Note: the PDK is modified. The flow below ran on ASAP7 with modified .lib files, in which the cells' delays, pin capacitances and power were randomly rescaled. The results are therefore not those of the original ASAP7. The other PDK files (.lef, .gds, wire RC) are unchanged.

### src/rtl/flag_branch_unit.sv
// flag_branch_unit: architectural N/Z/V flag register plus conditional branch
// resolver. Tracks outstanding flag writers so a branch resolves only once its
// flags are final, then presents a registered taken/target result.
//
// Branch handshake: a branch transfers in any cycle where
// br_valid & br_ready & !stall & !flush are all high. br_ready is high exactly
// when the FSM is IDLE; the result appears later as a one-state br_done pulse
// (held while stall is high).
module flag_branch_unit #(
  parameter int PC_WIDTH  = 16,
  parameter int CNT_WIDTH = 2
) (
  input  logic                 clk,
  input  logic                 rst_n,
  input  logic                 alu_valid,
  input  logic [3:0]           alu_op,
  input  logic                 alu_N,
  input  logic                 alu_Z,
  input  logic                 alu_V,
  input  logic                 fw_issue,
  input  logic                 stall,
  input  logic                 flush,
  input  logic                 br_valid,
  output logic                 br_ready,
  input  logic [2:0]           br_cond,
  input  logic [8:0]           br_offset,
  input  logic [PC_WIDTH-1:0]  br_pc_plus1,
  output logic [2:0]           flags_out,
  output logic                 br_done,
  output logic                 br_taken,
  output logic [PC_WIDTH-1:0]  br_target,
  output logic                 pend_err,
  output logic [1:0]           state_dbg,
  output logic [CNT_WIDTH-1:0] pend_cnt_dbg
);

  typedef enum logic [1:0] {
    IDLE = 2'd0,
    WAIT = 2'd1,
    DONE = 2'd2
  } state_t;

  localparam logic [CNT_WIDTH-1:0] PEND_MAX = {CNT_WIDTH{1'b1}};

  state_t               state_q, state_next;
  logic [2:0]           flags_q, flags_next;
  logic [CNT_WIDTH-1:0] pend_q, pend_next;
  logic                 err_q, err_set;
  logic [2:0]           cond_q;
  logic [8:0]           off_q;
  logic [PC_WIDTH-1:0]  pc_q;
  logic                 taken_q;
  logic [PC_WIDTH-1:0]  target_q;
  logic                 wr;
  logic                 capture, load_result;
  logic [2:0]           ev_cond;
  logic [8:0]           ev_off;
  logic [PC_WIDTH-1:0]  ev_pc;
  logic                 ev_taken;
  logic [PC_WIDTH-1:0]  ev_target;

  // Flags are {N,Z,V}.
  function automatic logic cond_true(input logic [2:0] c, input logic [2:0] f);
    logic n, z, v;
    n = f[2];
    z = f[1];
    v = f[0];
    case (c)
      3'b000:  cond_true = !z;
      3'b001:  cond_true = z;
      3'b010:  cond_true = !z && !n;
      3'b011:  cond_true = n;
      3'b100:  cond_true = z || !n;
      3'b101:  cond_true = n || z;
      3'b110:  cond_true = v;
      default: cond_true = 1'b1;
    endcase
  endfunction

  // Flag write with forwarding: ADD/SUB (op[1]=0) write all three, NAND/XOR only Z.
  always_comb begin
    wr         = alu_valid && (alu_op[3:2] == 2'b00);
    flags_next = flags_q;
    if (wr) begin
      flags_next[1] = alu_Z;
      if (!alu_op[1]) begin
        flags_next[2] = alu_N;
        flags_next[0] = alu_V;
      end
    end
  end

  // Outstanding flag-writer count; saturates and flags an error at either end.
  always_comb begin
    pend_next = pend_q;
    err_set   = 1'b0;
    if (flush) begin
      pend_next = '0;
    end else if (fw_issue && !wr) begin
      if (pend_q == PEND_MAX) err_set = 1'b1;
      else                    pend_next = pend_q + 1'b1;
    end else if (wr && !fw_issue) begin
      if (pend_q == '0) err_set = 1'b1;
      else              pend_next = pend_q - 1'b1;
    end
  end

  // Branch evaluation: live inputs when accepting in IDLE, latched operands in WAIT.
  always_comb begin
    ev_cond   = (state_q == IDLE) ? br_cond     : cond_q;
    ev_off    = (state_q == IDLE) ? br_offset   : off_q;
    ev_pc     = (state_q == IDLE) ? br_pc_plus1 : pc_q;
    ev_taken  = cond_true(ev_cond, flags_next);
    ev_target = ev_taken ? ev_pc + {{(PC_WIDTH-9){ev_off[8]}}, ev_off} : ev_pc;
  end

  // Next-state logic; flush overrides everything except reset.
  always_comb begin
    state_next  = state_q;
    capture     = 1'b0;
    load_result = 1'b0;
    if (flush) begin
      state_next = IDLE;
    end else begin
      case (state_q)
        IDLE: begin
          if (br_valid && !stall) begin
            capture = 1'b1;
            if (pend_next == '0) begin
              state_next  = DONE;
              load_result = 1'b1;
            end else begin
              state_next = WAIT;
            end
          end
        end
        WAIT: begin
          if (pend_next == '0 && !stall) begin
            state_next  = DONE;
            load_result = 1'b1;
          end
        end
        DONE: begin
          if (!stall) state_next = IDLE;
        end
        default: state_next = IDLE;
      endcase
    end
  end

  // State, flag, counter and result registers.
  always_ff @(posedge clk or negedge rst_n) begin
    if (!rst_n) begin
      state_q  <= IDLE;
      flags_q  <= 3'b000;
      pend_q   <= '0;
      err_q    <= 1'b0;
      cond_q   <= 3'b000;
      off_q    <= 9'd0;
      pc_q     <= '0;
      taken_q  <= 1'b0;
      target_q <= '0;
    end else begin
      state_q <= state_next;
      flags_q <= flags_next;
      pend_q  <= pend_next;
      if (err_set) err_q <= 1'b1;
      if (capture) begin
        cond_q <= br_cond;
        off_q  <= br_offset;
        pc_q   <= br_pc_plus1;
      end
      if (load_result) begin
        taken_q  <= ev_taken;
        target_q <= ev_target;
      end
    end
  end

  // Output mapping.
  always_comb begin
    br_ready     = (state_q == IDLE);
    br_done      = (state_q == DONE);
    flags_out    = flags_q;
    br_taken     = taken_q;
    br_target    = target_q;
    pend_err     = err_q;
    state_dbg    = state_q;
    pend_cnt_dbg = pend_q;
  end

endmodule
### config.mk
export PLATFORM = asap7
export DESIGN_NAME = flag_branch_unit
export DESIGN_NICKNAME = d
export VERILOG_FILES = /design/src/rtl/flag_branch_unit.sv
export SDC_FILE = /design/constraint.sdc
export NUM_CORES = 1
export LEC_CHECK = 0
export ABC_AREA = 0
export BUFFER_PORTS_ARGS = -buffer_cell BUFx2_ASAP7_75t_R
export CAP_MARGIN = 20
export CORE_ASPECT_RATIO = 0.9
export CORE_MARGIN = 2.5
export CORE_UTILIZATION = 45
export CORNER = TC
export CTS_CLUSTER_DIAMETER = 25
export DETAILED_ROUTE_END_ITERATION = 8
export GPL_TIMING_DRIVEN = 0
export PLACE_DENSITY = 0.68
export SLEW_MARGIN = 40
export SYNTH_ARGS = -nofsm -noshare
export SYNTH_HDL_FRONTEND = slang
export SYNTH_SLANG_ARGS = --single-unit
export TC_NLDM_LIB_FILES = /design/modified/asap7sc7p5t_AO_RVT_TT_nldm_211120.lib /design/modified/asap7sc7p5t_INVBUF_RVT_TT_nldm_220122.lib /design/modified/asap7sc7p5t_OA_RVT_TT_nldm_211120.lib /design/modified/asap7sc7p5t_SIMPLE_RVT_TT_nldm_211120.lib /design/modified/asap7sc7p5t_SEQ_RVT_TT_nldm_220123.lib
### constraint.sdc
# times in ps, capacitances in fF
create_clock -name clk -period 1000 [get_ports clk]
set_input_delay 0 -clock clk [delete_from_list [all_inputs] [get_ports clk]]
set_output_delay 0 -clock clk [all_outputs]
set_load 5 [all_outputs]
### asap7_excerpts/config.mk
# From asap7/config.mk (excerpt)
# A value set with ?= is a default, which the design's own settings replace.
export DONT_USE_CELLS          = *x1p*_ASAP7* *xp*_ASAP7*
export DONT_USE_CELLS          += SDF* ICG*
export PLACE_DENSITY ?= 0.60
export MIN_ROUTING_LAYER       ?= M2
export MIN_CLK_ROUTING_LAYER   ?= M4
export MAX_ROUTING_LAYER       ?= M7
### asap7_excerpts/tech.lef
# From asap7/lef/asap7_tech_1x_201209.lef (excerpt)
LAYER M1
  TYPE ROUTING ;
  DIRECTION VERTICAL ;
  PITCH 0.036 ;
  WIDTH 0.018 ;
END M1
LAYER M2
  TYPE ROUTING ;
  DIRECTION HORIZONTAL ;
  WIDTH 0.018 ;
  PITCH 0.045 0.036 ;
END M2
LAYER M3
  TYPE ROUTING ;
  DIRECTION VERTICAL ;
  PITCH 0.036 ;
  WIDTH 0.018 ;
END M3
LAYER M4
  TYPE ROUTING ;
  DIRECTION HORIZONTAL ;
  PITCH 0.048 ;
  WIDTH 0.024 ;
END M4
LAYER M5
  TYPE ROUTING ;
  DIRECTION VERTICAL ;
  PITCH 0.048 ;
  WIDTH 0.024 ;
END M5
LAYER M6
  TYPE ROUTING ;
  DIRECTION HORIZONTAL ;
  PITCH 0.064 ;
  WIDTH 0.032 ;
END M6
LAYER M7
  TYPE ROUTING ;
  DIRECTION VERTICAL ;
  PITCH 0.064 ;
  WIDTH 0.032 ;
  TYPE ROUTING ;
  DIRECTION VERTICAL ;
END M7
# From asap7/lef/asap7sc7p5t_28_R_1x_220121a.lef (excerpt)
SITE asap7sc7p5t
  CLASS CORE ;
  SIZE 0.054 BY 0.270 ;
END asap7sc7p5t
### asap7_excerpts/setRC.tcl
# From asap7/setRC.tcl (excerpt)
# Resistance in kohm and capacitance in fF, per um of wire. Final timing uses extracted values instead.
set_layer_rc -layer M2 -resistance 4.62311E-02 -capacitance 1.84542E-01
set_layer_rc -layer M3 -resistance 3.63251E-02 -capacitance 1.53955E-01
set_layer_rc -layer M4 -resistance 2.03083E-02 -capacitance 1.89434E-01
set_layer_rc -layer M5 -resistance 1.93005E-02 -capacitance 1.71593E-01
set_layer_rc -layer M6 -resistance 1.18619E-02 -capacitance 1.76146E-01
set_layer_rc -layer M7 -resistance 1.25311E-02 -capacitance 1.47030E-01
set_wire_rc -signal -resistance 3.23151E-02 -capacitance 1.73323E-01
set_wire_rc -clock -resistance 5.13971E-02 -capacitance 1.44549E-01
### asap7_excerpts/modified/cells.lib
/* Modified .lib (not the original ASAP7 values) */
/* Excerpt of the modified library that the flow read. Cells: for some kinds of gate, the type with
   the most instances after synthesis (run 1). It also covers part of the worst setup path after
   synthesis (run 1). Some of that path's arcs have their delay table, with only the index points
   near the path's slews and loads. Of an arc's conditions, only those that set its delay on the
   path are kept. The other tables are samples, cut to their first index points. Units and nominal
   conditions, the same in each file, are given once. Everything else is left out. */
/* /design/modified/asap7sc7p5t_AO_RVT_TT_nldm_211120.lib (modified) */
library (asap7sc7p5t_AO_RVT_TT_nldm_211120) {
  delay_model : table_lookup;
  capacitive_load_unit (1,ff);
  leakage_power_unit : "1pW";
  time_unit : "1ps";
  voltage_unit : "1V";
  input_threshold_pct_fall : 50;
  input_threshold_pct_rise : 50;
  nom_voltage : 0.7;
  output_threshold_pct_fall : 50;
  output_threshold_pct_rise : 50;
  slew_lower_threshold_pct_fall : 10;
  slew_lower_threshold_pct_rise : 10;
  slew_upper_threshold_pct_fall : 90;
  slew_upper_threshold_pct_rise : 90;
  lu_table_template (delay_template_7x7_x1) {
    variable_1 : input_net_transition;
    variable_2 : total_output_net_capacitance;
  }
  power_lut_template (power_template_7x7_x1) {
    variable_1 : input_transition_time;
    variable_2 : total_output_net_capacitance;
  }
  cell (AO21x1_ASAP7_75t_R) {
    area : 0.08748;
    leakage_power () {
      value : 192.919;
    }
    pin (Y) {
      direction : output;
      function : "(A1 * A2) + (B)";
      max_capacitance : 46.08;
      internal_power () {
        related_pin : "B";
        when : "(!A1 * !A2)";
        rise_power (power_template_7x7_x1) {
          index_1 ("5, 10");
          index_2 ("0.72, 1.44, 2.88");
          values ( \
            "0.139479, 0.145074, 0.149654", \
            "0.133739, 0.139017, 0.143766" \
          );
        }
      }
    }
    pin (A1) {
      direction : input;
      capacitance : 0.417019;
      rise_capacitance : 0.417019;
      fall_capacitance : 0.410609;
    }
    pin (A2) {
      direction : input;
      capacitance : 0.427515;
      rise_capacitance : 0.427515;
      fall_capacitance : 0.427207;
    }
    pin (B) {
      direction : input;
      capacitance : 0.428053;
      rise_capacitance : 0.423382;
      fall_capacitance : 0.428053;
    }
  }
  cell (AO32x1_ASAP7_75t_R) {
    area : 0.11664;
    pin (Y) {
      direction : output;
      function : "(A1 * A2 * A3) + (B1 * B2)";
      max_capacitance : 46.08;
      timing () {
        related_pin : "A1";
        timing_sense : positive_unate;
        timing_type : combinational;
        when : "(A2 * A3 * B1 * !B2)";
        cell_rise (delay_template_7x7_x1) {
          index_1 ("40, 80, 160");
          index_2 ("0.72, 1.44");
          values ( \
            "54.7818, 61.3577", \
            "66.5628, 73.1759", \
            "82.3316, 89.2752" \
          );
        }
      }
    }
    pin (A1) {
      direction : input;
      capacitance : 0.376799;
      rise_capacitance : 0.373883;
      fall_capacitance : 0.376799;
    }
    pin (A2) {
      direction : input;
      capacitance : 0.312654;
      rise_capacitance : 0.312654;
      fall_capacitance : 0.309887;
    }
    pin (A3) {
      direction : input;
      capacitance : 0.348995;
      rise_capacitance : 0.348995;
      fall_capacitance : 0.345788;
    }
    pin (B1) {
      direction : input;
      capacitance : 0.332288;
      rise_capacitance : 0.332288;
      fall_capacitance : 0.332278;
    }
    pin (B2) {
      direction : input;
      capacitance : 0.30085;
      rise_capacitance : 0.30085;
      fall_capacitance : 0.296605;
    }
  }
}
/* /design/modified/asap7sc7p5t_INVBUF_RVT_TT_nldm_220122.lib (modified) */
library (asap7sc7p5t_INVBUF_RVT_TT_nldm_211120) {
  lu_table_template (delay_template_7x7_x1) {
    variable_1 : input_net_transition;
    variable_2 : total_output_net_capacitance;
  }
  power_lut_template (power_template_7x7_x1) {
    variable_1 : input_transition_time;
    variable_2 : total_output_net_capacitance;
  }
  cell (BUFx2_ASAP7_75t_R) {
    area : 0.0729;
    leakage_power () {
      value : 111.869;
    }
    pin (Y) {
      direction : output;
      function : "A";
      max_capacitance : 92.16;
      timing () {
        related_pin : "A";
        timing_sense : positive_unate;
        timing_type : combinational;
        cell_fall (delay_template_7x7_x1) {
          index_1 ("10, 20, 40");
          index_2 ("1.44, 2.88, 5.76");
          values ( \
            "19.9528, 22.9925, 28.2032", \
            "23.596, 26.5509, 31.6953", \
            "29.9686, 33.0874, 38.3186" \
          );
        }
      }
      internal_power () {
        related_pin : "A";
        rise_power (power_template_7x7_x1) {
          index_1 ("5, 10, 20");
          index_2 ("1.44, 2.88, 5.76");
          values ( \
            "0.175531, 0.183925, 0.191505", \
            "0.171849, 0.179547, 0.188131", \
            "0.164187, 0.1691, 0.174612" \
          );
        }
      }
    }
    pin (A) {
      direction : input;
      capacitance : 0.45948;
      rise_capacitance : 0.45948;
      fall_capacitance : 0.459438;
    }
  }
  cell (INVx1_ASAP7_75t_R) {
    area : 0.04374;
    leakage_power () {
      value : 73.6687;
    }
    pin (Y) {
      direction : output;
      function : "!A";
      max_capacitance : 46.08;
      timing () {
        related_pin : "A";
        timing_sense : negative_unate;
        timing_type : combinational;
        cell_rise (delay_template_7x7_x1) {
          index_1 ("5, 10, 20");
          index_2 ("0.72, 1.44, 2.88");
          values ( \
            "8.70301, 12.4, 19.6251", \
            "10.9612, 14.636, 21.8143", \
            "14.6074, 19.2384, 26.6674" \
          );
        }
      }
    }
    pin (A) {
      direction : input;
      capacitance : 0.551736;
      rise_capacitance : 0.551736;
      fall_capacitance : 0.551486;
    }
  }
}
/* /design/modified/asap7sc7p5t_OA_RVT_TT_nldm_211120.lib (modified) */
library (asap7sc7p5t_OA_RVT_TT_nldm_211120) {
  lu_table_template (delay_template_7x7_x1) {
    variable_1 : input_net_transition;
    variable_2 : total_output_net_capacitance;
  }
  cell (OA211x2_ASAP7_75t_R) {
    area : 0.11664;
    pin (Y) {
      direction : output;
      function : "(A1 * B * C) + (A2 * B * C)";
      max_capacitance : 92.16;
      timing () {
        related_pin : "A2";
        timing_sense : positive_unate;
        timing_type : combinational;
        cell_rise (delay_template_7x7_x1) {
          index_1 ("20, 40");
          index_2 ("1.44, 2.88");
          values ( \
            "39.8875, 45.4321", \
            "47.3589, 52.8292" \
          );
        }
      }
    }
    pin (A1) {
      direction : input;
      capacitance : 0.502735;
      rise_capacitance : 0.497617;
      fall_capacitance : 0.502735;
    }
    pin (A2) {
      direction : input;
      capacitance : 0.532415;
      rise_capacitance : 0.532151;
      fall_capacitance : 0.532415;
    }
    pin (B) {
      direction : input;
      capacitance : 0.405626;
      rise_capacitance : 0.405626;
      fall_capacitance : 0.399175;
    }
    pin (C) {
      direction : input;
      capacitance : 0.416588;
      rise_capacitance : 0.416588;
      fall_capacitance : 0.407732;
    }
  }
  cell (OA21x2_ASAP7_75t_R) {
    area : 0.10206;
    leakage_power () {
      value : 302.297;
    }
    pin (Y) {
      direction : output;
      function : "(A1 * B) + (A2 * B)";
      max_capacitance : 92.16;
    }
    pin (A1) {
      direction : input;
      capacitance : 0.571325;
      rise_capacitance : 0.563559;
      fall_capacitance : 0.571325;
    }
    pin (A2) {
      direction : input;
      capacitance : 0.602438;
      rise_capacitance : 0.601442;
      fall_capacitance : 0.602438;
    }
    pin (B) {
      direction : input;
      capacitance : 0.589834;
      rise_capacitance : 0.589834;
      fall_capacitance : 0.582064;
    }
  }
}
/* /design/modified/asap7sc7p5t_SIMPLE_RVT_TT_nldm_211120.lib (modified) */
library (asap7sc7p5t_SIMPLE_RVT_TT_nldm_211120) {
  lu_table_template (delay_template_7x7_x1) {
    variable_1 : input_net_transition;
    variable_2 : total_output_net_capacitance;
  }
  cell (AND2x2_ASAP7_75t_R) {
    area : 0.08748;
    leakage_power () {
      value : 259.13;
    }
    pin (Y) {
      direction : output;
      function : "(A * B)";
      max_capacitance : 92.16;
      timing () {
        related_pin : "A";
        timing_sense : positive_unate;
        timing_type : combinational;
        cell_rise (delay_template_7x7_x1) {
          index_1 ("5, 10");
          index_2 ("1.44, 2.88");
          values ( \
            "27.8627, 33.0005", \
            "29.5995, 34.7218" \
          );
        }
      }
    }
    pin (A) {
      direction : input;
      capacitance : 0.396327;
      rise_capacitance : 0.396327;
      fall_capacitance : 0.385484;
    }
    pin (B) {
      direction : input;
      capacitance : 0.431584;
      rise_capacitance : 0.43134;
      fall_capacitance : 0.431584;
    }
  }
  cell (FAx1_ASAP7_75t_R) {
    area : 0.20412;
    pin (CON) {
      direction : output;
      function : "(!A * !B) + (!A * !CI) + (!B * !CI)";
      max_capacitance : 46.08;
      timing () {
        related_pin : "A";
        timing_sense : negative_unate;
        timing_type : combinational;
        when : "(B * !CI)";
        cell_rise (delay_template_7x7_x1) {
          index_1 ("5, 10, 20");
          index_2 ("1.44, 2.88, 5.76");
          values ( \
            "36.1855, 52.5103, 85.0009", \
            "38.5943, 54.8991, 87.4485", \
            "42.754, 59.1238, 91.7042" \
          );
        }
      }
    }
    pin (SN) {
      direction : output;
      function : "(A * B * !CI) + (A * !B * CI) + (!A * B * CI) + (!A * !B * !CI)";
      max_capacitance : 46.08;
    }
    pin (A) {
      direction : input;
      capacitance : 2.00966;
      rise_capacitance : 2.00562;
      fall_capacitance : 2.00966;
    }
    pin (B) {
      direction : input;
      capacitance : 2.19638;
      rise_capacitance : 2.19545;
      fall_capacitance : 2.19638;
    }
    pin (CI) {
      direction : input;
      capacitance : 1.64391;
      rise_capacitance : 1.64153;
      fall_capacitance : 1.64391;
    }
  }
  cell (MAJx2_ASAP7_75t_R) {
    area : 0.13122;
    leakage_power () {
      value : 292.995;
    }
    pin (Y) {
      direction : output;
      function : "(A * B) + (A * C) + (B * C)";
      max_capacitance : 92.16;
    }
    pin (A) {
      direction : input;
      capacitance : 0.65738;
      rise_capacitance : 0.656979;
      fall_capacitance : 0.65738;
    }
    pin (B) {
      direction : input;
      capacitance : 1.24048;
      rise_capacitance : 1.23065;
      fall_capacitance : 1.24048;
    }
    pin (C) {
      direction : input;
      capacitance : 1.05491;
      rise_capacitance : 1.05491;
      fall_capacitance : 1.054;
    }
  }
  cell (NAND2x1_ASAP7_75t_R) {
    area : 0.08748;
    leakage_power () {
      value : 130.467;
    }
    pin (Y) {
      direction : output;
      function : "(!A) + (!B)";
      max_capacitance : 46.08;
    }
    pin (A) {
      direction : input;
      capacitance : 0.841656;
      rise_capacitance : 0.841656;
      fall_capacitance : 0.810875;
    }
    pin (B) {
      direction : input;
      capacitance : 0.841781;
      rise_capacitance : 0.840517;
      fall_capacitance : 0.841781;
    }
  }
  cell (NAND2x2_ASAP7_75t_R) {
    area : 0.1458;
    pin (Y) {
      direction : output;
      function : "(!A) + (!B)";
      max_capacitance : 92.16;
      timing () {
        related_pin : "B";
        timing_sense : negative_unate;
        timing_type : combinational;
        cell_rise (delay_template_7x7_x1) {
          index_1 ("20, 40, 80");
          index_2 ("1.44, 2.88, 5.76");
          values ( \
            "16.41, 20.6415, 27.8177", \
            "21.9421, 27.6286, 36.7002", \
            "29.8017, 37.6953, 49.9096" \
          );
        }
      }
    }
    pin (A) {
      direction : input;
      capacitance : 1.63374;
      rise_capacitance : 1.63374;
      fall_capacitance : 1.57041;
    }
    pin (B) {
      direction : input;
      capacitance : 1.73359;
      rise_capacitance : 1.73242;
      fall_capacitance : 1.73359;
    }
  }
  cell (NOR2x1_ASAP7_75t_R) {
    area : 0.08748;
    leakage_power () {
      value : 114.067;
    }
    pin (Y) {
      direction : output;
      function : "(!A * !B)";
      max_capacitance : 46.08;
      timing () {
        related_pin : "B";
        timing_sense : negative_unate;
        timing_type : combinational;
        cell_fall (delay_template_7x7_x1) {
          index_1 ("20, 40");
          index_2 ("0.72, 1.44");
          values ( \
            "21.2614, 26.9981", \
            "27.8065, 35.6254" \
          );
        }
      }
    }
    pin (A) {
      direction : input;
      capacitance : 0.761034;
      rise_capacitance : 0.732445;
      fall_capacitance : 0.761034;
    }
    pin (B) {
      direction : input;
      capacitance : 0.773057;
      rise_capacitance : 0.773057;
      fall_capacitance : 0.77118;
    }
  }
  cell (OR3x1_ASAP7_75t_R) {
    area : 0.08748;
    leakage_power () {
      value : 119.532;
    }
    pin (Y) {
      direction : output;
      function : "(A) + (B) + (C)";
      max_capacitance : 46.08;
      timing () {
        related_pin : "A";
        timing_sense : positive_unate;
        timing_type : combinational;
        cell_rise (delay_template_7x7_x1) {
          index_1 ("5, 10");
          index_2 ("0.72, 1.44, 2.88");
          values ( \
            "16.2317, 19.9653, 27.0605", \
            "18.2761, 22.0026, 29.109" \
          );
        }
      }
    }
    pin (A) {
      direction : input;
      capacitance : 0.461377;
      rise_capacitance : 0.461377;
      fall_capacitance : 0.459741;
    }
    pin (B) {
      direction : input;
      capacitance : 0.431388;
      rise_capacitance : 0.42256;
      fall_capacitance : 0.431388;
    }
    pin (C) {
      direction : input;
      capacitance : 0.431611;
      rise_capacitance : 0.421959;
      fall_capacitance : 0.431611;
    }
  }
  cell (TIEHIx1_ASAP7_75t_R) {
    area : 0.04374;
    leakage_power () {
      value : 0.727771;
    }
    pin (H) {
      direction : output;
      function : "1";
    }
  }
  cell (XNOR2x2_ASAP7_75t_R) {
    area : 0.16038;
    leakage_power () {
      value : 309.863;
    }
    pin (Y) {
      direction : output;
      function : "(A * B) + (!A * !B)";
      max_capacitance : 92.16;
      timing () {
        related_pin : "B";
        timing_sense : negative_unate;
        timing_type : combinational;
        when : "!A";
        cell_rise (delay_template_7x7_x1) {
          index_1 ("10, 20, 40");
          index_2 ("1.44, 2.88, 5.76");
          values ( \
            "29.44, 32.6876, 38.6354", \
            "32.395, 35.6671, 41.6163", \
            "37.2923, 40.5615, 46.5082" \
          );
        }
      }
    }
    pin (A) {
      direction : input;
      capacitance : 0.758671;
      rise_capacitance : 0.755347;
      fall_capacitance : 0.758671;
    }
    pin (B) {
      direction : input;
      capacitance : 0.733471;
      rise_capacitance : 0.733471;
      fall_capacitance : 0.651901;
    }
  }
}
/* /design/modified/asap7sc7p5t_SEQ_RVT_TT_nldm_220123.lib (modified) */
library (asap7sc7p5t_SEQ_RVT_TT_nldm_220123) {
  lu_table_template (delay_template_7x7) {
    variable_1 : input_net_transition;
    variable_2 : total_output_net_capacitance;
  }
  power_lut_template (passive_power_template_7x1) {
    variable_1 : input_transition_time;
  }
  cell (DFFASRHQNx1_ASAP7_75t_R) {
    area : 0.37908;
    leakage_power () {
      value : 311.639;
    }
    pin (QN) {
      direction : output;
      function : "IQN";
      max_capacitance : 46.08;
      timing () {
        related_pin : "CLK";
        timing_sense : non_unate;
        timing_type : rising_edge;
        cell_fall (delay_template_7x7) {
          index_1 ("5, 10");
          index_2 ("2.88, 5.76");
          values ( \
            "75.9542, 91.1292", \
            "77.9083, 93.0832" \
          );
        }
      }
    }
    pin (CLK) {
      direction : input;
      capacitance : 0.499931;
      rise_capacitance : 0.499931;
      fall_capacitance : 0.497984;
      internal_power () {
        when : "(!D * !RESETN * !SETN * !QN)";
        rise_power (passive_power_template_7x1) {
          index_1 ("5, 10, 20");
          values ( \
            "0.341778, 0.338058, 0.331812" \
          );
        }
      }
    }
    pin (D) {
      direction : input;
      capacitance : 0.606613;
      rise_capacitance : 0.606613;
      fall_capacitance : 0.603455;
    }
    pin (RESETN) {
      direction : input;
      capacitance : 0.798973;
      rise_capacitance : 0.798973;
      fall_capacitance : 0.79631;
    }
    pin (SETN) {
      direction : input;
      capacitance : 1.16581;
      rise_capacitance : 1.16342;
      fall_capacitance : 1.16581;
    }
    ff (IQN,IQNN) {
      clear : "!SETN";
      clocked_on : "CLK";
      next_state : "!D";
      preset : "!RESETN";
    }
  }
}
Results with the modified .lib:
### Yosys cells after proc, flatten, opt, wreduce, memory -nomap -nowiden

Cells that the tools add are included.

| storage, ports and cells | value |
|---|---|
| register bits after elaboration | 53 |
| input port bits | 42 |
| output and inout port bits | 27 |
| logic and storage cells | 75 |

| operators by class | value |
|---|---|
| $add $sub $neg | 3 |
| equality and inequality tests | 12 |
| muxes and demuxes | 32 |
| reductions and logical operators | 19 |

Operators by type and width:

| operator | number |
|---|---|
| two-way mux 16 bit | 2 |
| two-way mux 2 bit | 10 |
| adder 16 bit | 1 |
| two-way mux 1 bit | 14 |
| == test 3 bit (second input constant) | 3 |
| two-way mux 9 bit | 1 |
| zero test 2 bit | 4 |
| case mux 1 bit (7 select lines) | 1 |
| == test 3 x 2 -> 1 bit (second input constant) | 2 |
| logical AND 1 bit | 6 |
| two-way mux 3 bit | 2 |
| inequality test 3 bit (second input constant) | 2 |
| case mux 2 bit (3 select lines) | 1 |
| zero test 1 bit | 5 |
| == test 2 bit (second input constant) | 2 |
| == test 3 x 1 -> 1 bit (second input constant) | 1 |
| zero test 3 bit | 1 |
| inequality test 3 x 2 -> 1 bit (second input constant) | 1 |
| AND reduction 3 bit | 1 |
| adder 2 x 1 -> 2 bit (second input constant) | 1 |
| == test 2 x 1 -> 1 bit (second input constant) | 1 |
| logical OR 1 bit | 2 |
| case mux 1 bit (2 select lines) | 1 |
| subtractor 2 x 1 -> 2 bit (second input constant) | 1 |

### Logic depth before layout (Yosys ltp)

Gate-level depths: netlist (run 1).

| depth | value |
|---|---|
| word-level depth | 11 |
| mapped depth | 18 |
| mapped depth without buffers | 11 |

### Worst setup path before layout (run 1)

OpenSTA, ideal clock, no wires.

| path | value |
|---|---|
| kind | reg-to-reg |
| from | register state_q[1], in the netlist state_dbg[1] |
| to | register target_q[10], in the netlist br_target[10] |
| setup time | 21.0 ps |
| arrival time | 681.4 ps |
| required time | 979.0 ps |
| path slack | 297.7 ps |
| cell stages (with the launch flop) | 18 |
| path buffers | 6 |
| clock period less this slack | 702.3 ps |
| cells stage by stage | DFFASRHQNx1 NAND2x2 BUFx2 BUFx2 BUFx2 BUFx2 NOR2x1 AO21x1 BUFx2 FAx1 AO32x1 OA211x2 OAI21x1 OA211x2 OA21x2 XNOR2x2 AO21x1 BUFx2 |

| on the way | value |
|---|---|
| longest elaborated chain between the ends | 5 |
| elaborated cells on any way between the ends | 17 |
| those cells by class | add/sub: 1; eq/ne: 7; mux: 7; reduce/logical: 2 |

Ends and longest elaborated chain:

| item | line | text |
|---|---|---|
| start: declaration | 45 | `state_t state_q, state_next;` |
| start signal: assignment | 164 | `state_q <= state_next;` |
| branches (longest 5 deep; another with adder 16 bit) | n/a |  |
| end signal: assignment | 175 | `target_q <= ev_target;` |
| end: declaration | 53 | `logic [PC_WIDTH-1:0] target_q;` |

Parallel ways; which one is timed is not known.
A chain may end at the register's enable or synchronous reset.

### Final worst setup path (run 1)

| path | value |
|---|---|
| from | register state_q[1], in the netlist state_dbg[1] |
| to | register target_q[14], in the netlist br_target[14] |

Same word-level chain as after synthesis.

### The excerpt's cells in the synthesized netlist (run 1)

Cells by type:

| cell | number | area of all instances (um^2) |
|---|---|---|
| AO21x1 | 84 | 7.348 |
| BUFx2 | 69 | 5.030 |
| DFFASRHQNx1 | 53 | 20.091 |
| NOR2x1 | 49 | 4.287 |
| INVx1 | 45 | 1.968 |
| AND2x2 | 32 | 2.799 |
| NAND2x1 | 24 | 2.100 |
| XNOR2x2 | 23 | 3.689 |
| OA21x2 | 21 | 2.143 |
| OR3x1 | 14 | 1.225 |
| OA211x2 | 10 | 1.166 |
| MAJx2 | 5 | 0.656 |
| AO32x1 | 4 | 0.467 |
| FAx1 | 1 | 0.204 |
| NAND2x2 | 1 | 0.146 |
| TIEHIx1 | 1 | 0.044 |
| other types (25) | 113 | 14.784 |
| all cells | 549 | 68.147 |

### Worst setup path after synthesis (run 1), arc by arc

OpenSTA, ideal clock, no wires.

| launch | value |
|---|---|
| kind | reg-to-reg |
| launch clock arrival | 0.0 ps |

Arcs:

| cell | timing arc | edges | slew at the input (ps) | fanout | output load (fF) | arc delay (ps) |
|---|---|---|---|---|---|---|
| DFFASRHQNx1 | CLK to QN | rise to fall | 0.0 | 4 | 3.34 | 76.4 |
| NAND2x2 | B to Y | fall to rise | 46.4 | 7 | 4.84 | 35.8 |
| BUFx2 | A to Y | rise to rise | 40.8 | 10 | 6.47 | 38.3 |
| BUFx2 | A to Y | rise to rise | 32.1 | 10 | 5.52 | 34.1 |
| BUFx2 | A to Y | rise to rise | 27.9 | 10 | 6.45 | 34.8 |
| BUFx2 | A to Y | rise to rise | 31.8 | 10 | 6.45 | 35.8 |
| NOR2x1 | B to Y | rise to fall | 31.9 | 1 | 0.43 | 22.3 |
| AO21x1 | B to Y | fall to fall | 21.5 | 1 | 0.46 | 41.0 |
| BUFx2 | A to Y | fall to fall | 15.7 | 1 | 2.01 | 23.2 |
| FAx1 | A to CON | fall to rise | 11.5 | 3 | 1.55 | 40.4 |
| AO32x1 | A1 to Y | rise to rise | 75.2 | 1 | 0.53 | 63.4 |
| OA211x2 | A2 to Y | rise to rise | 22.1 | 2 | 1.88 | 42.4 |
| OAI21x1 | A1 to Y | rise to fall | 22.1 | 7 | 4.38 | 29.6 |
| OA211x2 | A2 to Y | fall to fall | 44.3 | 1 | 0.57 | 54.9 |
| OA21x2 | A1 to Y | fall to fall | 16.8 | 1 | 0.65 | 33.1 |
| XNOR2x2 | B to Y | fall to rise | 13.9 | 1 | 0.43 | 28.3 |
| AO21x1 | A2 to Y | rise to rise | 8.7 | 1 | 0.46 | 28.8 |
| BUFx2 | A to Y | rise to rise | 15.7 | 1 | 0.61 | 18.7 |

| end of the path | value |
|---|---|
| arrival time | 681.4 ps |
| required time | 979.0 ps |
| path slack | 297.7 ps |

Results with the modified .lib:
==> results.md, run 1 <==
- Post-synth top area cell: DFFASRHQNx1
- M3 wire length: 761 um
- DP Area: 77.8 um^2
- Die height: 16.7 um
- Drt first pass iters: 4
- Top Ports: 69
- Max-slew violation count: 0
- Leakage: 72.3 nW
- Final Hold Fails: 0
- RSZ-0062 raised after global routing: false
- Yosys cell types: 41
- Vias in the first global route: 5016
- Post-route setup TNS: 0 ps
- CTS buffer count: 5
- Final net count: 771
- Synth top area cells: DFFASRHQNx1 29%, AO21x1 11%, BUFx2 7.4%
- Starting density of the core: 46.6%
- # setup viols final: 0
- GRT overflow: 0
- Fmax: 1250 MHz
- Power Density: 4100 nW/um^2
- Tightest Pin Transition: 179 ps
- Mapped cell area: 68.1 um^2
- Status: completed
- Worst-Skew Late Latency: 63 ps
- Critical path class: flip-flop to flip-flop
- Hold Startpoint: br_pc_plus1[11]
- Count leader, synth: AO21x1
- CP Launch Point: state_dbg[1]
- Minimum clock period: 800 ps
- WL final: 1600 um
- Syn Area/Cell: 0.124 um^2
- # rows: 42
- Post-CTS setup buffer count: 0
- Warnings from Yosys: 1
- Number of max-cap violations: 0
- Die area: 300 um^2
- Ys flop type: DFFASRHQNx1
- Cells after Synth: 549
- Drt drc: 0
- Worst Skew: 5.97 ps
- M2 WL: 607 um
- Post-DP HPWL: 1240 um
- Design area: 82.8 um^2
- Routed WL per cell: 1.97 um
- Post-route ant nets: 0
- Register area share after synthesis: 29.5%
- Worst flop-to-flop path startpoint: state_dbg[1]
- Hold/Removal Path Class: input pin to flip-flop
- Multi-input logic area: 40.8 um^2
- CP Max Fanout: 10
- Placed Cells: 752
- Htree depth: 2
- Post-Route Utilization: 56.6%
- Crit start category: flip-flop
- Pin count of the biggest net entering global routing: 54
- Top cells by count, synth: 84 x AO21x1, 69 x BUFx2, 53 x DFFASRHQNx1
- Tcrit/Tclk final: 80.0%
- Sequential Area: 20.1 um^2
- Longest Clk Path Bufs: 2
- Critical path required time: 1038 ps
- Final non-filler cell total: 813
- I/O Buffers: 67
- Setup crit end kind: flip-flop
- Core area: 146 um^2
- R2R setup slack: 200 ps
- Via density: 6.79
- R2R depth: 16
- First-pass GRT wire length: 2530 um
- TritonCTS clock tree: built
- M4 wire len: 172 um
- Reg-to-Reg End: br_target[14]
- Gr usage total: 6.44%
- DR iter-0 viols: 160
- Syn-to-layout area delta: 21.5%
- CP Capture Point: br_target[14]
- Slew margin rel.: 44.2%
- Diode count: 0
- Share of cells above drive strength 1: 42.7%
- Gpl congestion: 0.570
- Synthesis-stage register bit count: 53
- Clock Root Buffer: BUFx4
- CTS clk-pin slew, worst paths: 32 ps
- Vias: 5521
- Pwr Total: 340 uW
- Fillers: 825
- Die width: 18.0 um
- Yosys top cell area share: 29.5%
- Clock sink total: 53
- WP data arrival: 838 ps
- VDD IR max: 1.35 mV
- Asr flop ratio synth: 100%
## stage by stage
stage,setup slack [ps],hold slack (ps)
after global routing,171,0.457
after CTS,210,0.225
final,200,2.29
after floorplan,298,-23.9
after detailed placement,220,28.3
after global placement,223,27.4
## flip-flops by register name, summed over array words and instances, names as in the netlist
register	flops
br_taken	1
br_target	16
cond_q	3
flags_out	3
off_q	9
pc_q	16
pend_cnt_dbg	2
pend_err	1
state_dbg	2
## cell families after synthesis
family	synth area share [%]
simple gates	24.5
buf+inv	10.6
fa+ha+maj	1.26
other cells	0.0642
flops	29.5
compound gates	27.7
xor+xnor	6.35
## power breakdown
group          switching, mW  leakage [nW]  total [mW]  internal (mW)
combinational         0.0818          61.4       0.191          0.109
sequential            0.0114          9.83       0.111         0.0998
clock                 0.0235          1.08      0.0373         0.0137
## area by class of cell
cell class / count / share of cell area, %
tap: 84 / 2.96
sequential: 53 / 24.3
buffer: 70 / 6.25
clock buffer: 6 / 0.792
tie: 53 / 2.80
inverter: 46 / 2.48
timing repair buffer: 120 / 10.7
clock inverter: 2 / 0.528
multi-input combinational: 379 / 49.2
## layout by cell type (no fill, tap or decap), drive strengths merged
| master | count |
|---|---|
| AND2 | 32 |
| AND3 | 13 |
| AND4 | 14 |
| AND5 | 1 |
| AO21 | 84 |
| AO211 | 2 |
| AO22 | 1 |
| AO221 | 5 |
| AO222 | 1 |
| AO31 | 3 |
| AO32 | 4 |
| AO33 | 1 |
| AOI21 | 16 |
| AOI211 | 8 |
| AOI22 | 1 |
| AOI221 | 1 |
| BUF | 196 |
| CKINVDC | 1 |
| DFFASRHQN | 53 |
| FA | 1 |
| INV | 47 |
| MAJ | 5 |
| NAND2 | 25 |
| NAND3 | 10 |
| NOR2 | 49 |
| NOR3 | 3 |
| OA21 | 21 |
| OA211 | 10 |
| OA22 | 1 |
| OA31 | 2 |
| OAI21 | 8 |
| OAI22 | 2 |
| OR2 | 6 |
| OR3 | 14 |
| OR4 | 6 |
| OR5 | 2 |
| TIEHI | 53 |
| XNOR2 | 23 |
| XOR2 | 4 |
## critical path, cell delays in order (launching register included)
cell	delay, ps
DFFASRHQNx1	93
NAND2x2	43
BUFx2	45
BUFx2	41
BUFx2	41
BUFx2	44
NOR2x1	30
AO21x1	45
BUFx2	24
FAx1	46
AO32x1	72
OA211x2	47
OAI21x1	34
AO21x1	61
OAI22x1	25
AOI211x1	42
AOI211x1	35
## what timing repair did
item                       4_1_cts  5_1_grt
setup endpoints to repair        0        0
hold endpoints to repair        88        1
hold buffers                    52        1
## routing by layer
layer  GRT usage, %  share of wire, %  vias up
M7                0                 0        -
M6                0                 0        0
M5             1.99               3.8        0
M4             2.30                11       50
M3             12.6                48      337
M2             14.4                38     2981
M1                -                 -     2153
## worst min path at each step
| stage | to | slack, ps | depth (start not counted) |
|---|---|---|---|
| 2_1_floorplan | br_taken | -24 | 0 |
| 3_3_place_gp | pend_cnt_dbg[0] | 27 | 2 |
| 3_5_place_dp | pend_cnt_dbg[0] | 28 | 2 |
| 4_1_cts | pc_q[10] | 0.2 | 4 |
| 5_1_grt | off_q[0] | 0.5 | 4 |
| 6_report | pc_q[11] | 2 | 4 |
Power figures use the tool's default switching activity.
==> run 2, diff against run 1 <==
--- a/config.mk
+++ b/config.mk
@@ -15,7 +15,7 @@
 export CTS_CLUSTER_DIAMETER = 25
 export DETAILED_ROUTE_END_ITERATION = 8
 export GPL_TIMING_DRIVEN = 0
-export PLACE_DENSITY = 0.68
+export PLACE_DENSITY = 0.71
 export SLEW_MARGIN = 40
 export SYNTH_ARGS = -nofsm -noshare
 export SYNTH_HDL_FRONTEND = slang
==> constraint.sdc (replaced) <==
# times in ps, capacitances in fF
create_clock -name clk -period 650 [get_ports clk]
set_input_delay 0 -clock clk [delete_from_list [all_inputs] [get_ports clk]]
set_output_delay 0 -clock clk [all_outputs]
set_load 5 [all_outputs]
Results with the modified .lib:
==> results.md, run 2 (synthesis gave the netlist of run 1 again) <==
- Critical path required time: 696 ps (-343 ps)
- Slew margin rel.: 72.0% (+28 points)
- # rows: 42 (unchanged)
- Core area: 146 um^2 (unchanged)
- Diode count: 0 (unchanged)
- Hold/Removal Path Class: input pin to flip-flop
- Drt drc: 0 (unchanged)
- Crit start category: flip-flop
- Gr usage total: 6.61% (+0.17 points)
- CP Max Fanout: 12 (+2)
- Status: completed
- Via density: 6.78 (about the same)
- Pwr Total: 529 uW (+56%)
- Critical path class: flip-flop to flip-flop
- M2 WL: 618 um (+1.8%)
- Fillers: 829 (+0.48%)
- WL final: 1660 um (+3.6%)
- Starting density of the core: 46.6% (unchanged)
- Drt first pass iters: 4 (unchanged)
- Critical-path cell list: BUFx3 > AO21x1 > AOI221x1 > AO33x2 > AO222x2 > AO211x2 > OR3x1 > OA211x2 > AOI21x1 > AO221x1 > BUFx2
- Minimum clock period: 628 ps (-172 ps)
- Top Ports: 69 (unchanged)
- Multi-input logic area: 40.8 um^2 (unchanged)
- Post-route ant nets: 0 (unchanged)
- Family with the most delay on the worst path: compound AO/OA/AOI/OAI gates
- M3 wire length: 799 um (+5.0%)
- Vias: 5577 (+1.0%)
- CP max-delay cell: AO33x2
- RSZ-0062 raised after global routing: false
- Final Hold Fails: 0 (unchanged)
- Tightest Pin Transition: 89.7 ps (-88.9 ps)
- Most frequent cells in the layout: 184 x BUFx2, 84 x AO21x1, 53 x DFFASRHQNx1, 53 x TIEHIx1, 49 x NOR2x1
- Pin count of the biggest net entering global routing: 54 (unchanged)
- VDD IR max: 2.32 mV (+72%)
- Worst Skew: 6.35 ps (+0.379 ps)
- Number of max-cap violations: 0 (unchanged)
- Die height: 16.7 um (unchanged)
- Die area: 300 um^2 (unchanged)
- Sequential Area: 20.1 um^2 (unchanged)
- Die width: 18.0 um (unchanged)
- Worst hold slack: 2.56 ps (+0.269 ps)
- DR iter-0 viols: 138 (-14%)
- # setup viols final: 0 (unchanged)
- Post-route setup TNS: 0 ps (unchanged)
- CP Buf/Inv Count: 2 (-3)
- Max-slew violation count: 0 (unchanged)
- R2R depth: 11 (-5)
- TritonCTS clock tree: built
- Final non-filler cell total: 822 (+1.1%)
- I/O Buffers: 67 (unchanged)
- DP Area: 78.0 um^2 (+0.30%)
- Max stage delay on crit path: 81 ps (-12 ps)
- Clock sink total: 53 (unchanged)
- Final net count: 780 (+1.2%)
- Setup crit end kind: flip-flop
- CTS buffer count: 5 (unchanged)
- Design area: 84.0 um^2 (+1.4%)
- Post-DP HPWL: 1260 um (+1.6%)
- Placed Cells: 752 (unchanged)
- Longest Clk Path Bufs: 2 (unchanged)
- Gpl congestion: 0.564 (-0.93%)
- Levels on crit path: 11 (-5)
- Hold Crit Depth: 4 (unchanged)
- M4 wire len: 170 um (-1.2%)
- GRT overflow: 0 (unchanged)
- Leading cell type in the layout, fill and taps excluded: BUFx2
- Tcrit/Tclk final: 96.5% (+17 points)
- Highest metal used: M5
- Share of cells above drive strength 1: 43.4% (+0.70 points)
- Syn-to-layout area delta: 23.2%
- Worst-Skew Late Latency: 63 ps (about the same)
- CTS clk-pin slew, worst paths: 34 ps (+2 ps)
- Routed WL per cell: 2.02 um (+2.4%)
- R2R setup slack: 22 ps (-178 ps)
- WP data arrival: 673 ps (-165 ps)
- Vias in the first global route: 5071 (+1.1%)
- Power Density: 6300 nW/um^2 (+54%)
- Clock Root Buffer: BUFx4
- First-pass GRT wire length: 2570 um (+1.7%)
- Htree depth: 2 (unchanged)
- Fmax: 1590 MHz (+27%)
- Leakage: 74.0 nW (+2.3%)
-- run 2: cell count changes in the layout (fill, tap and decap cells not counted), sizes merged --
cell,before,now
BUF,196,205
-- run 2: final timing paths --
check	start	end
min in group asynchronous	rst_n	br_target[14]
setup / recovery	state_dbg[1]	br_target[11]
max in group asynchronous	rst_n	pend_err
hold reg to reg	pend_err	pend_err
hold / removal	br_offset[0]	off_q[0]
setup reg to reg	state_dbg[1]	br_target[11]
-- run 2: worst register-to-register path, stage by stage, from the launching register on --
cell and delay (ps):
DFFASRHQNx1 74, BUFx3 35, AO21x1 51, AOI221x1 38, AO33x2 81, AO222x2 78
AO211x2 66, OR3x1 53, OA211x2 48, AOI21x1 23, AO221x1 44, BUFx2 21
-- run 2: metrics by stage --
stage	utilization, %	worst slack (ps)
floorplan	-	3.13
global route	57.4	3.20
global placement	53.3	-53.6
finish	57.4	22.5
detailed placement	53.3	-61.9
CTS	57.3	9.64
-- run 2: per-layer routing --
metal  up-vias  track usage (%)
M3         324             13.1
M1        2171                -
M7           -                0
M6           0                0
M2        3032             14.5
M5           0             2.25
M4          50             2.35
-- run 2: layout make-up --
type	count	area share (%)
buffer	67	6.27
clock buffer	6	0.781
clock inverter	2	0.521
inverter	46	2.45
multi-input combinational	379	48.6
sequential	53	23.9
tap	84	2.92
tie	53	2.76
timing repair buffer	132	11.8
-- run 2: repair_timing --
item                                   4_1_cts  5_1_grt
pin swaps                                   10        4
setup endpoints to repair                    7        5
gates cloned                                 0        0
endpoints found under the hold margin       88        3
setup buffers                                9        0
hold buffers                                53        3
-- run 2: where the power goes --
| group | switching, mW | total, mW | internal [mW] |
|---|---|---|---|
| Clock | 0.0369 | 0.0581 | 0.0212 |
| Combinational | 0.128 | 0.300 | 0.173 |
| Sequential | 0.0173 | 0.171 | 0.154 |
==> run 3, diff against run 2 <==
--- a/config.mk
+++ b/config.mk
@@ -8,16 +8,18 @@
 export ABC_AREA = 0
 export BUFFER_PORTS_ARGS = -buffer_cell BUFx2_ASAP7_75t_R
 export CAP_MARGIN = 20
+export CELL_PAD_IN_SITES_DETAIL_PLACEMENT = 1
+export CELL_PAD_IN_SITES_GLOBAL_PLACEMENT = 2
 export CORE_ASPECT_RATIO = 0.9
-export CORE_MARGIN = 2.5
-export CORE_UTILIZATION = 45
+export CORE_UTILIZATION = 35
 export CORNER = TC
 export CTS_CLUSTER_DIAMETER = 25
 export DETAILED_ROUTE_END_ITERATION = 8
 export GPL_TIMING_DRIVEN = 0
-export PLACE_DENSITY = 0.71
+export PLACE_DENSITY = 0.82
 export SLEW_MARGIN = 40
 export SYNTH_ARGS = -nofsm -noshare
 export SYNTH_HDL_FRONTEND = slang
 export SYNTH_SLANG_ARGS = --single-unit
 export TC_NLDM_LIB_FILES = /design/modified/asap7sc7p5t_AO_RVT_TT_nldm_211120.lib /design/modified/asap7sc7p5t_INVBUF_RVT_TT_nldm_220122.lib /design/modified/asap7sc7p5t_OA_RVT_TT_nldm_211120.lib /design/modified/asap7sc7p5t_SIMPLE_RVT_TT_nldm_211120.lib /design/modified/asap7sc7p5t_SEQ_RVT_TT_nldm_220123.lib
+export TNS_END_PERCENT = 1
Results with the modified .lib:
==> results.md, run 3 (synthesis gave the netlist of run 1 again) <==
- Status: completed
- Starting density of the core: 35.9% (-11 points)
- Grt peak-use layer: M2
- # rows: 48 (+14%)
- RSZ-0062 raised after global routing: true
- M2 GRT Util: 19.9% (+5.4 points)
- Final net count: 782 (+0.26%)
- # setup viols final: 0 (unchanged)
- Core area: 190 um^2 (+30%)
- GRT overflow: 0 (unchanged)
- Leading cell type in the layout, fill and taps excluded: BUFx2
- TritonCTS clock tree: built
- Die width: 16.7 um (-7.0%)
- Max-slew violation count: 0 (unchanged)
- Crit start category: flip-flop
- Clock sink total: 53 (unchanged)
- WL final: 1720 um (+3.9%)
- VDD IR max: 1.59 mV (-32%)
- Clock Root Buffer: BUFx4
- GR Util M4: 1.91% (-0.44 points)
- Via density: 6.55 (-3.5%)
- Drt drc: 0 (unchanged)
- Post-route ant nets: 0 (unchanged)
- I/O Buffers: 67 (unchanged)
- CTS buffer count: 5 (unchanged)
- Placed Cells: 764 (+1.6%)
- Gpl congestion: 0.552 (-2.1%)
- Setup WS pre-CTS: -71.9 ps (-10.0 ps)
- Post-DP HPWL: 1300 um (+2.8%)
- Diode count: 0 (unchanged)
- Worst-Skew Late Latency: 63 ps (about the same)
- CP Launch Point: state_dbg[1]
- M3 usage: 17.6% (+4.5 points)
- Longest Clk Path Bufs: 2 (unchanged)
- Minimum clock period: 637 ps (+9.70 ps)
- Routed WL per cell: 2.06 um (+2.2%)
- Slew margin rel.: 70.9% (-1.1 points)
- Htree depth: 2 (unchanged)
- Pin count of the biggest net entering global routing: 54 (unchanged)
- WP data arrival: 682 ps (+9 ps)
- Vias: 5476 (-1.8%)
- Post-Route Utilization: 44.6% (-13 points)
- Share of cells above drive strength 1: 43.6% (+0.29 points)
- Worst flop-to-flop path startpoint: state_dbg[1]
- First-pass GRT wire length: 2770 um (+7.8%)
- Final Hold Fails: 0 (unchanged)
- Setup crit end kind: flip-flop
- Final non-filler cell total: 836 (+1.7%)
- Fmax: 1570 MHz (-1.5%)
- Drt first pass iters: 3 (-1)
- Die height: 15.2 um (-8.6%)
- Post-route setup TNS: 0 ps (unchanged)
- Final worst setup slack: 12.8 ps (-9.71 ps)
- Die area: 255 um^2 (-15%)
- CTS clk-pin slew, worst paths: 34 ps (about the same)
- Gr usage total: 8.53% (+1.9 points)
- Leakage: 74.7 nW (+0.86%)
- Number of max-cap violations: 0 (unchanged)
- Syn-to-layout area delta: 24.2%
- Worst Skew: 5.97 ps (-0.384 ps)
- Pwr Total: 532 uW (+0.51%)
- Power Density: 6280 nW/um^2 (-0.30%)
- Critical path required time: 695 ps (about the same)
- Hold/Removal Path Class: input pin to flip-flop
- Most frequent cells in the layout: 181 x BUFx2, 84 x AO21x1, 53 x DFFASRHQNx1, 53 x TIEHIx1, 48 x NOR2x1
- Top Ports: 69 (unchanged)
- Critical path class: flip-flop to flip-flop
- Hold Startpoint: br_offset[0]
- Vias in the first global route: 5428 (+7.0%)
- DR iter-0 viols: 117 (-15%)
- CP Max Fanout: 10 (-2)
- Tcrit/Tclk final: 98.0% (+1.5 points)
- Tightest Pin Transition: 93.1 ps (+3.40 ps)
[run 3: cell count changes in the layout (fill, tap and decap cells not counted), sizes merged]
cell,previous run,this run
BUF,205,207
[run 3: final timing paths]
path | end | slack (ps) | depth (start not counted)
max | br_target[11] | 13 | 12
min | off_q[0] | 3 | 4
max reg2reg | br_target[11] | 13 | 12
min reg2reg | pend_err | 63 | 1
max in group asynchronous | flags_out[2] | 602 | 6
min in group asynchronous | br_target[9] | 9 | 6
[run 3: layer usage]
metal	wire (um)	share of wire, %
M7	0	0
M4	91	5.3
M3	842	49
M5	41	2.4
M6	0	0
M2	749	43
[run 3: per-stage QoR]
step / hold slack [ps] / instance area, um^2
floorplan: -23.9 / 70.7
global placement: 27.9 / 78.3
detailed placement: 30.0 / 78.4
CTS: 0.676 / 84.4
global route: 0.176 / 84.7
finish: 3.44 / 84.7
[run 3: final cells by class]
class	count	area, um^2
Fill cell	1322	105
Multi-Input combinational cell	379	40.8
Sequential cell	53	20.1
Timing Repair Buffer	134	10.1
Buffer	67	5.34
Tap cell	96	2.80
Tie cell	53	2.32
Inverter	46	2.06
Clock buffer	6	0.656
Clock inverter	2	0.437
[run 3: power breakdown]
group | switching [mW] | internal, mW | total (mW)
sequential | 0.0173 | 0.154 | 0.171
combinational | 0.129 | 0.174 | 0.303
clock | 0.0368 | 0.0212 | 0.0580
total | 0.183 | 0.349 | 0.532
[run 3: critical path: stages, from the launching register on]
cell and delay (ps):
DFFASRHQNx1 83, NAND2x2 39, BUFx3 28, INVx4 16, AO21x1 44, AO33x2 71
AO222x2 78, AO211x2 66, OR3x1 53, OA211x2 49, AOI21x1 23, AO221x1 44
BUFx2 20
[run 3: repair_timing]
action                     CTS  global route
setup endpoints to repair   11             6
hold endpoints to repair    88             2
setup buffers                7             6
pin swaps                    9             9
hold buffers                52             2
